**src/rtl/seq_alu_pkg.sv**
```systemverilog
// Shared constants for seq_alu: opcode encoding, branch modes and FSM state encoding.
package seq_alu_pkg;

    localparam logic [2:0] OP_ADD = 3'd0;
    localparam logic [2:0] OP_SUB = 3'd1;
    localparam logic [2:0] OP_XOR = 3'd2;
    localparam logic [2:0] OP_MOV = 3'd3;
    localparam logic [2:0] OP_ADC = 3'd4;
    localparam logic [2:0] OP_SBC = 3'd5;
    localparam logic [2:0] OP_BR  = 3'd6;
    localparam logic [2:0] OP_MUL = 3'd7;

    localparam logic [1:0] BR_UNC    = 2'd0;
    localparam logic [1:0] BR_CARRY  = 2'd1;
    localparam logic [1:0] BR_BORROW = 2'd2;
    localparam logic [1:0] BR_TOGGLE = 2'd3;

    localparam logic [1:0] ST_IDLE = 2'd0;
    localparam logic [1:0] ST_MUL  = 2'd1;
    localparam logic [1:0] ST_HOLD = 2'd2;

endpackage

```
**src/rtl/seq_alu_mul.sv**
```systemverilog
// seq_alu_mul: iterative shift-add multiplier, one multiplier bit per clock.
// Only built when SEQ_ALU_MUL_EN is defined.
`ifdef SEQ_ALU_MUL_EN
module seq_alu_mul #(
    parameter int WIDTH = 8
) (
    input  logic                 clk,
    input  logic                 rst_n,
    input  logic                 start,
    input  logic [WIDTH-1:0]     a,
    input  logic [WIDTH-1:0]     b,
    output logic                 busy,
    output logic                 done,
    output logic [2*WIDTH-1:0]   product
);
    localparam int CNT_W = $clog2(WIDTH + 1);

    logic [2*WIDTH-1:0] multiplicand;
    logic [2*WIDTH-1:0] acc;
    logic [WIDTH-1:0]   multiplier;
    logic [CNT_W-1:0]   count;

    // product already includes the step in flight, so done marks the final iteration
    assign busy    = (count != '0);
    assign done    = (count == CNT_W'(1));
    assign product = acc + (multiplier[0] ? multiplicand : '0);

    always_ff @(posedge clk or negedge rst_n) begin
        if (!rst_n) begin
            multiplicand <= '0;
            acc          <= '0;
            multiplier   <= '0;
            count        <= '0;
        end else if (start) begin
            multiplicand <= {{WIDTH{1'b0}}, a};
            acc          <= '0;
            multiplier   <= b;
            count        <= CNT_W'(WIDTH);
        end else if (busy) begin
            acc          <= product;
            multiplicand <= multiplicand << 1;
            multiplier   <= multiplier >> 1;
            count        <= count - CNT_W'(1);
        end
    end

endmodule
`endif

```
**src/rtl/seq_alu.sv**
```systemverilog
// seq_alu: registered ALU with valid/ready handshake, sticky flags and a branch unit.
// Define SEQ_ALU_MUL_EN to build the iterative multiplier behind opcode 7.
module seq_alu #(
    parameter int WIDTH  = 8,
    parameter int ADDR_W = 4
) (
    input  logic              clk,
    input  logic              rst_n,
    input  logic              in_valid,
    output logic              in_ready,
    input  logic [2:0]        opcode,
    input  logic [ADDR_W-1:0] addrs,
    input  logic [WIDTH-1:0]  d_in0,
    input  logic [WIDTH-1:0]  d_in1,
    output logic              out_valid,
    input  logic              out_ready,
    output logic [WIDTH-1:0]  d_out,
    output logic              carry,
    output logic              borrow,
    output logic              zero,
    output logic              bcf,
    output logic              bbf,
    output logic              buc,
    output logic              toggle_out,
    output logic              illegal
);
    import seq_alu_pkg::*;

    logic [1:0]       state;
    logic             started;
    logic             accept;
    logic [1:0]       brMode;
    logic             carryIn;
    logic             borrowIn;
    logic [WIDTH:0]   sum;
    logic [WIDTH:0]   diff;
    logic             unusedBits;

    // started keeps in_ready low until the first clock after reset release
    assign in_ready   = started && (state == ST_IDLE);
    assign accept     = in_valid && in_ready;
    assign out_valid  = (state == ST_HOLD);
    assign brMode     = addrs[1:0];
    assign unusedBits = ^addrs;

    assign carryIn  = (opcode == OP_ADC) && carry;
    assign borrowIn = (opcode == OP_SBC) && borrow;
    assign sum      = {1'b0, d_in0} + {1'b0, d_in1} + {{WIDTH{1'b0}}, carryIn};
    assign diff     = {1'b0, d_in0} - {1'b0, d_in1} - {{WIDTH{1'b0}}, borrowIn};

`ifdef SEQ_ALU_MUL_EN
    logic                 mulStart;
    logic                 mulDone;
    logic                 unusedMulBusy;
    logic [2*WIDTH-1:0]   mulProduct;

    assign mulStart = accept && (opcode == OP_MUL);

    seq_alu_mul #(.WIDTH(WIDTH)) uMul (
        .clk     (clk),
        .rst_n   (rst_n),
        .start   (mulStart),
        .a       (d_in0),
        .b       (d_in1),
        .busy    (unusedMulBusy),
        .done    (mulDone),
        .product (mulProduct)
    );
`endif

    always_ff @(posedge clk or negedge rst_n) begin
        if (!rst_n) begin
            started <= 1'b0;
        end else begin
            started <= 1'b1;
        end
    end

    always_ff @(posedge clk or negedge rst_n) begin
        if (!rst_n) begin
            state      <= ST_IDLE;
            d_out      <= '0;
            carry      <= 1'b0;
            borrow     <= 1'b0;
            zero       <= 1'b0;
            bcf        <= 1'b0;
            bbf        <= 1'b0;
            buc        <= 1'b0;
            toggle_out <= 1'b0;
            illegal    <= 1'b0;
        end else begin
            case (state)
                ST_IDLE: begin
                    if (accept) begin
                        state   <= ST_HOLD;
                        bcf     <= 1'b0;
                        bbf     <= 1'b0;
                        buc     <= 1'b0;
                        illegal <= 1'b0;
                        case (opcode)
                            OP_ADD, OP_ADC: begin
                                d_out <= sum[WIDTH-1:0];
                                carry <= sum[WIDTH];
                                zero  <= (sum[WIDTH-1:0] == '0);
                            end
                            OP_SUB, OP_SBC: begin
                                d_out  <= diff[WIDTH-1:0];
                                borrow <= diff[WIDTH];
                                zero   <= (diff[WIDTH-1:0] == '0);
                            end
                            OP_XOR: begin
                                d_out <= d_in0 ^ d_in1;
                                zero  <= ((d_in0 ^ d_in1) == '0);
                            end
                            OP_MOV: begin
                                d_out <= d_in1;
                                zero  <= (d_in1 == '0);
                            end
                            OP_BR: begin
                                d_out <= d_in1;
                                buc   <= (brMode == BR_UNC);
                                bcf   <= (brMode == BR_CARRY) && carry;
                                bbf   <= (brMode == BR_BORROW) && borrow;
                                if (brMode == BR_TOGGLE) begin
                                    toggle_out <= ~toggle_out;
                                end
                            end
                            OP_MUL: begin
`ifdef SEQ_ALU_MUL_EN
                                state <= ST_MUL;
`else
                                d_out   <= '0;
                                illegal <= 1'b1;
`endif
                            end
                        endcase
                    end
                end
                ST_MUL: begin
`ifdef SEQ_ALU_MUL_EN
                    if (mulDone) begin
                        state <= ST_HOLD;
                        d_out <= mulProduct[WIDTH-1:0];
                        carry <= (mulProduct[2*WIDTH-1:WIDTH] != '0);
                        zero  <= (mulProduct[WIDTH-1:0] == '0);
                    end
`else
                    state <= ST_IDLE;
`endif
                end
                ST_HOLD: begin
                    // branch and illegal pulses live only as long as their result
                    if (out_ready) begin
                        state   <= ST_IDLE;
                        bcf     <= 1'b0;
                        bbf     <= 1'b0;
                        buc     <= 1'b0;
                        illegal <= 1'b0;
                    end
                end
                default: state <= ST_IDLE;
            endcase
        end
    end

endmodule

```
**config.mk**
```make
export PLATFORM = asap7
export DESIGN_NAME = seq_alu
export DESIGN_NICKNAME = d
export VERILOG_FILES = /design/src/rtl/seq_alu_pkg.sv /design/src/rtl/seq_alu_mul.sv /design/src/rtl/seq_alu.sv
export SDC_FILE = /design/constraint.sdc
export NUM_CORES = 1
export LEC_CHECK = 0
export ABC_CLOCK_PERIOD_IN_PS = 800
export BUFFER_PORTS_ARGS = -buffer_cell BUFx2_ASAP7_75t_R
export CORE_MARGIN = 1
export CORE_UTILIZATION = 30
export CORNER = TC
export CTS_CLUSTER_SIZE = 24
export DETAILED_ROUTE_END_ITERATION = 12
export PLACE_DENSITY = 0.55
export SYNTH_ARGS = -nofsm -noshare
export SYNTH_HDL_FRONTEND = slang
export SYNTH_HIERARCHICAL = 1
export SYNTH_MINIMUM_KEEP_SIZE = 0
export SYNTH_SLANG_ARGS = --single-unit
```
**constraint.sdc**
```tcl
# times in ps, capacitances in fF
create_clock -name clk -period 800 [get_ports clk]
set_input_delay 160 -clock clk [delete_from_list [all_inputs] [get_ports clk]]
set_output_delay 160 -clock clk [all_outputs]
set_load 10 [all_outputs]
```
After elaboration in Yosys (flattened, before gate mapping)
Index checks and enable logic that the tools add are counted.
{"block": "classes", "n_reduce_logical": 25, "n_mux": 18, "eq_ne": 13, "add_sub_neg": 4, "bitwise_logic": 2}
{"cell": "one-hot mux 8 bit (5 select lines)", "count": 1}
{"cell": "zero test 8 bit", "count": 4}
{"cell": "equality test 3 bit, second input constant", "count": 4}
{"cell": "AND reduction 3 bit", "count": 4}
{"cell": "adder 8 x 8 -> 9 bit", "count": 1}
{"cell": "adder 9 x 1 -> 9 bit", "count": 1}
{"cell": "two-way mux 1 bit", "count": 9}
{"cell": "subtractor 8 x 8 -> 9 bit", "count": 1}
{"cell": "subtractor 9 x 1 -> 9 bit", "count": 1}
{"cell": "one-hot mux 1 bit (2 select lines)", "count": 4}
{"cell": "bitwise XOR 8 bit", "count": 1}
{"cell": "equality test 2 bit, second input constant", "count": 3}
{"cell": "equality test 3 x 2 -> 1 bit, second input constant", "count": 2}
{"cell": "logical AND 1 bit", "count": 6}
{"cell": "OR reduction 2 bit", "count": 3}
{"cell": "zero test 2 bit", "count": 2}
{"cell": "two-way mux 2 bit", "count": 2}
{"cell": "one-hot mux 1 bit (4 select lines)", "count": 1}
{"cell": "one-hot mux 2 bit (2 select lines)", "count": 1}
{"cell": "AND reduction 2 bit", "count": 2}
{"cell": "AND reduction 4 bit", "count": 1}
{"cell": "nonzero test 4 bit", "count": 1}
{"cell": "equality test 3 x 1 -> 1 bit, second input constant", "count": 1}
{"cell": "zero test 3 bit", "count": 1}
{"cell": "5 further kinds", "count": 5}
{"block": "totals", "in_bits": 27, "out_inout_bits": 18, "wordCells": 73, "reg_bits": 19}

Longest topological paths before layout
Gate-level depths: netlist of run 1.
{"block": "logic_depth", "ltp_word": 5, "depth_mapped": 19, "depth_no_buf": 18}

Worst setup path before layout of run 1
No wires, ideal clock.
{"block": "synth_path", "path_kind": "in2reg", "start": "in opcode[1]", "end": "reg zero", "arrival_time_ps": 658.8, "cell_stages": 19, "t_required_ps": 778.4, "n_path_buf": 1, "setup_slack_ps": 119.6, "setup_time_ps": 21.6, "path_cell_list": "BUFx3 NOR2x1 AND3x1 FAx1 INVx1 MAJx2 MAJx2 INVx1 FAx1 MAJx2 MAJx3 INVx1 FAx1 INVx1 FAx1 OR4x1 OR5x1 NAND3x1 AO32x1"}
{"block": "synth_via", "elab_chain_len": 5, "word_cells_on_any_way": 17, "cone_classes": "add/sub: 2; eq/ne: 5; mux: 1; reduce/logical: 9"}
{"element": "from (decl)", "line": "seq_alu.sv:11", "source": "input logic [2:0] opcode,"}
{"element": "equality test 3 bit (on tied branches)", "line": "seq_alu.sv:47, seq_alu.sv:100, seq_alu.sv:46"}
{"element": "logical AND 1 bit (on tied branches)", "line": "seq_alu.sv:47, seq_alu.sv:46"}
{"element": "subtractor 9 x 1 -> 9 bit / adder 9 x 1 -> 9 bit (equally long branches)", "line": "seq_alu.sv:49, seq_alu.sv:48"}
{"element": "zero test 8 bit (on tied branches)", "line": "seq_alu.sv:109, seq_alu.sv:104"}
{"element": "one-hot mux 1 bit (4 select lines)", "line": "seq_alu.sv:100", "source": "case (opcode)"}
{"element": "to (signal assigned)", "line": "seq_alu.sv:104", "source": "zero <= (sum[WIDTH-1:0] == '0);"}
{"element": "to (signal assigned)", "line": "seq_alu.sv:109", "source": "zero <= (diff[WIDTH-1:0] == '0);"}
{"element": "to (signal assigned)", "line": "seq_alu.sv:113", "source": "zero <= ((d_in0 ^ d_in1) == '0);"}
{"element": "to (decl)", "line": "seq_alu.sv:20", "source": "output logic zero,"}
Several ways; a longest one is shown, not always the timed one.
A chain may end at the register's enable or synchronous reset.

Worst setup path in the final report of run 1
Same ends and word-level chain as after synthesis.

==> impl_metrics.tcl, run 1 <==
set metrics [dict create \
    portBuffers 42 \
    hold_buffers 0 \
    hpwlAfterDp_um 525 \
    path_class "in -> reg" \
    grt_max_degree 19 \
    clockBufferDepth 2 \
    num_antenna_cells 0 \
    tightest_slew_ps 119 \
    finalNetCount 323 \
    setup_viol 0 \
    syn_area_per_cell_um2 0.124 \
    synth-seq-cells 18 \
    status "completed" \
    hold_path_class "reg -> reg" \
    synth_most_common_cell "INVx1" \
    num_rows 35 \
    layout-drive-gt1-share 0.418 \
    place_ws_ps 68.4 \
    max_stage_delay_ps 53 \
    whs_ps 56.7 \
    first_pass_iters 4 \
    cts_max_level 1 \
    grt.total_usage 0.0561 \
    wl_m4_um 52 \
    yosysWarnings 32 \
    wl_per_cell_um 1.77 \
    largest_register_ffs 8 \
    area_growth_pct 20.0 \
    clock.fmax_mhz 1460 \
    clock_skew_ps 4.16 \
    ir_drop_v 0.00112 \
    via_per_inst 6.08 \
    maxCapViolCount 0 \
    wl_m2_um 276 \
    gp_congestion 0.508 \
    slew_headroom 0.628 \
    grt_overflow 0 \
    fp.dieH_um 11.7 \
    yosysUniqueCellTypes 37 \
    synth_area_leaders "DFFASRHQNx1 (24%), XNOR2x2 (8.5%), INVx1 (7.4%), FAx1 (5.8%), AO21x1 (4.6%)" \
    coreArea_um2 91.3 \
    start_kind "input port" \
    grt_pass1_vias 1994 \
    synthCells 229 \
    regMostFlops "d_out" \
    final_cell_area_um2 34.0 \
    die_w_um 11.7 \
    drc 0 \
    cts_tree "built" \
    mappedNetlistArea_um2 28.3 \
    period_needed_ps 683 \
    cp_max_fo 11 \
    die_area_um2 137 \
    initial_core_util 0.310 \
    rsz0062_at_grt "false" \
    crit_slowest_cell "FAx1" \
    grt_pass1_wl_um 1000 \
    finalSetupTns_ps 0 \
    min_period_over_period 0.854 \
    pwr_density_cell_nw_per_um2 3520 \
    clkTransAtPathRegs_ps 30 \
    ys.flop_type "DFFASRHQNx1" \
    place_area_um2 33.6 \
    async_reset_ff_frac 1.00 \
    ant_nets 0 \
    cts-resized-gates 0 \
    cp_cell_sequence "BUFx2 > NOR2x1 > AND3x1 > FAx1 > INVx1 > MAJx2 > MAJx2 > INVx1 > FAx1 > MAJx2 > MAJx3 > INVx1 > FAx1 > INVx1 > FAx1 > OR4x1 > OR5x1 > NAND3x1 > AO32x1" \
    path_buf_inv 5 \
    timing_hold_violations_final 0 \
    synth_top_area_share 0.241 \
    cp.required_ps 828 \
    clk_latency_ps 45 \
    synth_area_leader_cell "DFFASRHQNx1" \
    numCtsBuffers 3 \
    arrival_ps 711 \
    setup_slack_ps 117 \
    wl_m3_um 283 \
    crit_family "adder cells" \
    postCtsSetupRepairBufs 0 \
    io_pins 45 \
    ys_seq_area_frac 0.241 \
    worstSetupEndpointType "flop" \
    ys_top_cells_by_count "INVx1 (48), DFFASRHQNx1 (18), AO21x1 (15), XNOR2x2 (15), AND2x2 (14)" \
    wl_um 632 \
    clock-sinks 18 \
    drtIter0Drc 69 \
    via_count 2171 \
    slew_viol_final 0 \
    nFillCells 524 \
    p_leak_nw 22.0 \
    cts_root_buf "BUFx2" \
]
==> cell type report <==
type                    count  area, µm²  share of cell area
multi-input cells         154       18.6               0.547
flip-flops and latches     18       6.82               0.201
repair buffers             43       3.15              0.0927
inverters                  49       2.16              0.0635
well taps                  70       2.04              0.0601
tie cells                  19      0.831              0.0245
clock buffers               4      0.394              0.0116
==> placed cells by master, fill, tap and decap left out, drive strengths merged <==
| master | n |
|---|---|
| XOR2 | 9 |
| OAI22 | 1 |
| OAI21 | 2 |
| AO31 | 2 |
| FA | 8 |
| AOI21 | 4 |
| AO21 | 15 |
| XNOR2 | 16 |
| NAND3 | 2 |
| AND3 | 9 |
| OA33 | 2 |
| OR5 | 3 |
| AO222 | 2 |
| AND4 | 3 |
| TIEHI | 19 |
| BUF | 47 |
| OR2 | 4 |
| OR3 | 6 |
| MAJ | 7 |
| OA211 | 6 |
| AO221 | 5 |
| AND2 | 14 |
| NAND2 | 9 |
| AO32 | 4 |
| DFFASRHQN | 18 |
| OR4 | 3 |
| INV | 49 |
| AO22 | 2 |
| OA21 | 11 |
| NOR2 | 5 |
==> power breakdown <==
| part | total [mW] | switching [mW] | internal, mW |
|---|---|---|---|
| Combinational | 0.0720 | 0.0438 | 0.0282 |
| Clock | 0.0162 | 0.00813 | 0.00805 |
| Sequential | 0.0313 | 0.00290 | 0.0284 |
==> cell families (layout without fill, tap and decap cells) <==
kind of cell    count (synthesis)  in the layout  share of synthesized area
simple gates                   58             58                      0.191
compound gates                 56             56                      0.231
buf+inv                        56             96                      0.101
xor+xnor                       25             25                      0.143
flops                          18             18                      0.241
fa+ha+maj                      15             15                     0.0907
other cells                     1             19                    0.00155
==> per-layer routing <==
metal	share of wire	up-vias	global-route usage
M4	0.082	19	0.0132
M7	0	-	0
M2	0.44	1197	0.142
M5	0.032	0	0.0146
M3	0.45	107	0.104
M6	0	0	0
M1	-	848	-
==> metrics by stage <==
step                       util  total power [mW]  cells
after floorplan               -            0.0904    247
after global placement    0.367             0.104    353
after detailed placement  0.367             0.104    353
after CTS                 0.372             0.120    357
after global routing      0.372             0.124    357
final                     0.372             0.119    357
==> worst paths after layout <==
check                      slack, ps        to       from  depth (start not counted)
max                              117      zero  opcode[1]                         19
min                               57  d_out[0]   d_out[0]                          1
max reg2reg                      235      zero      carry                         18
min reg2reg                       57  d_out[0]   d_out[0]                          1
max in group asynchronous        658       bbf      rst_n                          1
min in group asynchronous        119  state[1]      rst_n                          1
(Power assumes the default switching activity.)
==> run 2, diff against run 1 <==
- CAP_MARGIN: not set -> 25
- CORE_MARGIN: 1 -> 0.5
- CTS_BUF_LIST: not set -> BUFx4_ASAP7_75t_R BUFx8_ASAP7_75t_R
==> run 2 against run 1 <==
  * Non-clock buffer count unchanged
  * Sequential cell count unchanged
  * Final cell count unchanged
  * Critical endpoint unchanged
  * Largest power group unchanged
==> impl_metrics.tcl, run 2 (same netlist as run 1, synthesis figures left out) <==
set metrics [dict create \
    final_cell_area_um2 34.0 \
    io_pins 45 \
    status "completed" \
    final_util 0.373 \
    finalSetupTns_ps 0 \
    setup_slack_ps 121 \
    arrival_ps 713 \
    mostFrequentLayoutCells "INVx1 (48), BUFx2 (42), TIEHIx1 (19)" \
    reg2regPathDepth 18 \
    layout-drive-gt1-share 0.418 \
    clock_skew_ps 2.59 \
    clock.fmax_mhz 1470 \
    cts-resized-gates 0 \
    layout_commonest_cell "INVx1" \
    numCtsBuffers 3 \
    intPower_mw 0.0676 \
    hpwlAfterDp_um 506 \
    regMostFlops "d_out" \
    wl_um 600 \
    crit_family "adder cells" \
    grt_overflow 0 \
    initial_core_util 0.310 \
    rsz0062_at_grt "false" \
    place_area_um2 33.6 \
    slew_headroom 0.618 \
    clk_latency_ps 51 \
    grt_max_degree 19 \
    clock-sinks 18 \
    cts_max_level 1 \
    r2r_end "zero" \
    comb_power_share 0.586 \
    worstSetupEndpointType "flop" \
    finalNonFillerCells 357 \
    finalNetCount 323 \
    ant_nets 0 \
    place_ws_ps 66.0 \
    worstHoldEndpoint "d_out[0]" \
    largest_register_ffs 8 \
    fp.dieH_um 10.7 \
    min_period_over_period 0.848 \
    postCtsSetupRepairBufs 0 \
    timing_hold_violations_final 0 \
    num_rows 35 \
    path_class "in -> reg" \
    dpl.cell_count 353 \
    hold_buffers 0 \
    period_needed_ps 679 \
    start_kind "input port" \
    cts_root_buf "BUFx4" \
    cp_cell_sequence "BUFx2 > NOR2x1 > AND3x1 > FAx1 > INVx1 > MAJx2 > MAJx2 > INVx1 > FAx1 > MAJx2 > MAJx3 > INVx1 > FAx1 > INVx1 > FAx1 > OR4x1 > OR5x1 > NAND3x1 > AO32x1" \
    via_count 2147 \
    netSwitchingFraction 0.448 \
    path_buf_inv 5 \
    die_w_um 10.7 \
    cp.required_ps 834 \
    via_per_inst 6.01 \
    worstHoldStart "d_out[0]" \
    drtIter0Drc 41 \
    reg2reg_from "carry" \
    gp_congestion 0.503 \
    hold_path_class "reg -> reg" \
    p_leak_nw 22.2 \
    slew_viol_final 0 \
    area_growth_pct 20.3 \
    reg2reg_slack_ps 236 \
    pwr-share-seq 0.256 \
    cts_tree "built" \
    max_stage_delay_ps 54 \
    grt.total_usage 0.0672 \
    die_area_um2 115 \
    clockBufferDepth 2 \
    ir_drop_v 0.00152 \
    grt_pass1_wl_um 977 \
    drc 0 \
    setup_viol 0 \
    pwr_density_cell_nw_per_um2 3600 \
    crit_slowest_cell "FAx1" \
    p_sw_mw 0.0549 \
    coreArea_um2 91.3 \
    cp_max_fo 11 \
    grt_pass1_vias 2041 \
    tightest_slew_ps 122 \
    num_antenna_cells 0 \
    maxCapViolCount 0 \
    first_pass_iters 3 \
    portBuffers 42 \
    holdPathStages 1 \
    wl_per_cell_um 1.68 \
    p_clk_frac 0.158 \
    clkTransAtPathRegs_ps 20 \
]
## run 2: metrics by stage
step	hold slack, ps	power, mW
floorplan	56.0	0.0904
global placement	58.6	0.104
detailed placement	59.1	0.104
CTS	58.6	0.123
global route	60.3	0.127
finish	58.1	0.122
## run 2: power groups by stage
stage	Combinational, mW	Clock [mW]	Sequential (mW)
3_3_place_gp	0.0721	0	0.0320
3_5_place_dp	0.0722	0	0.0321
6_report	0.0718	0.0193	0.0314
2_1_floorplan	0.0589	0	0.0315
4_1_cts	0.0723	0.0195	0.0314
5_1_grt	0.0748	0.0201	0.0317
## run 2: area by class of cell
cell class	instances	area [µm²]
Fill cell	475	57.3
Multi-Input combinational cell	154	18.6
Sequential cell	18	6.82
Timing Repair Buffer	43	3.15
Inverter	49	2.16
Tap cell	70	2.04
Tie cell	19	0.831
Clock buffer	4	0.481
## run 2: per-layer routing
layer / GRT usage / vias to the layer above / wire length [µm]
M3: 0.136 / 100 / 287
M6: 0 / 0 / 0
M5: 0.0150 / 0 / 11
M1: - / 850 / -
M4: 0.00794 / 17 / 41
M2: 0.166 / 1180 / 259
M7: 0 / - / 0
## run 2: worst reg2reg max path, stage delays in order, from the launching register on
cell and delay, ps:
DFFASRHQNx1 57, INVx1 24, AND3x1 35, FAx1 20, INVx1 23, MAJx2 28
MAJx2 23, INVx1 11, FAx1 30, MAJx2 33, MAJx3 26, INVx1 11
FAx1 22, INVx1 18, FAx1 54, OR4x1 43, OR5x1 51, NAND3x1 14
AO32x1 27
## run 2: worst max-delay path by stage
stage,from,to,slack (ps),cells after the start
after floorplan,opcode[1],zero,120,19
after global placement,opcode[1],zero,70,19
after detailed placement,opcode[1],zero,66,19
after CTS,opcode[1],zero,121,19
after global routing,opcode[1],zero,101,19
final,opcode[1],zero,121,19
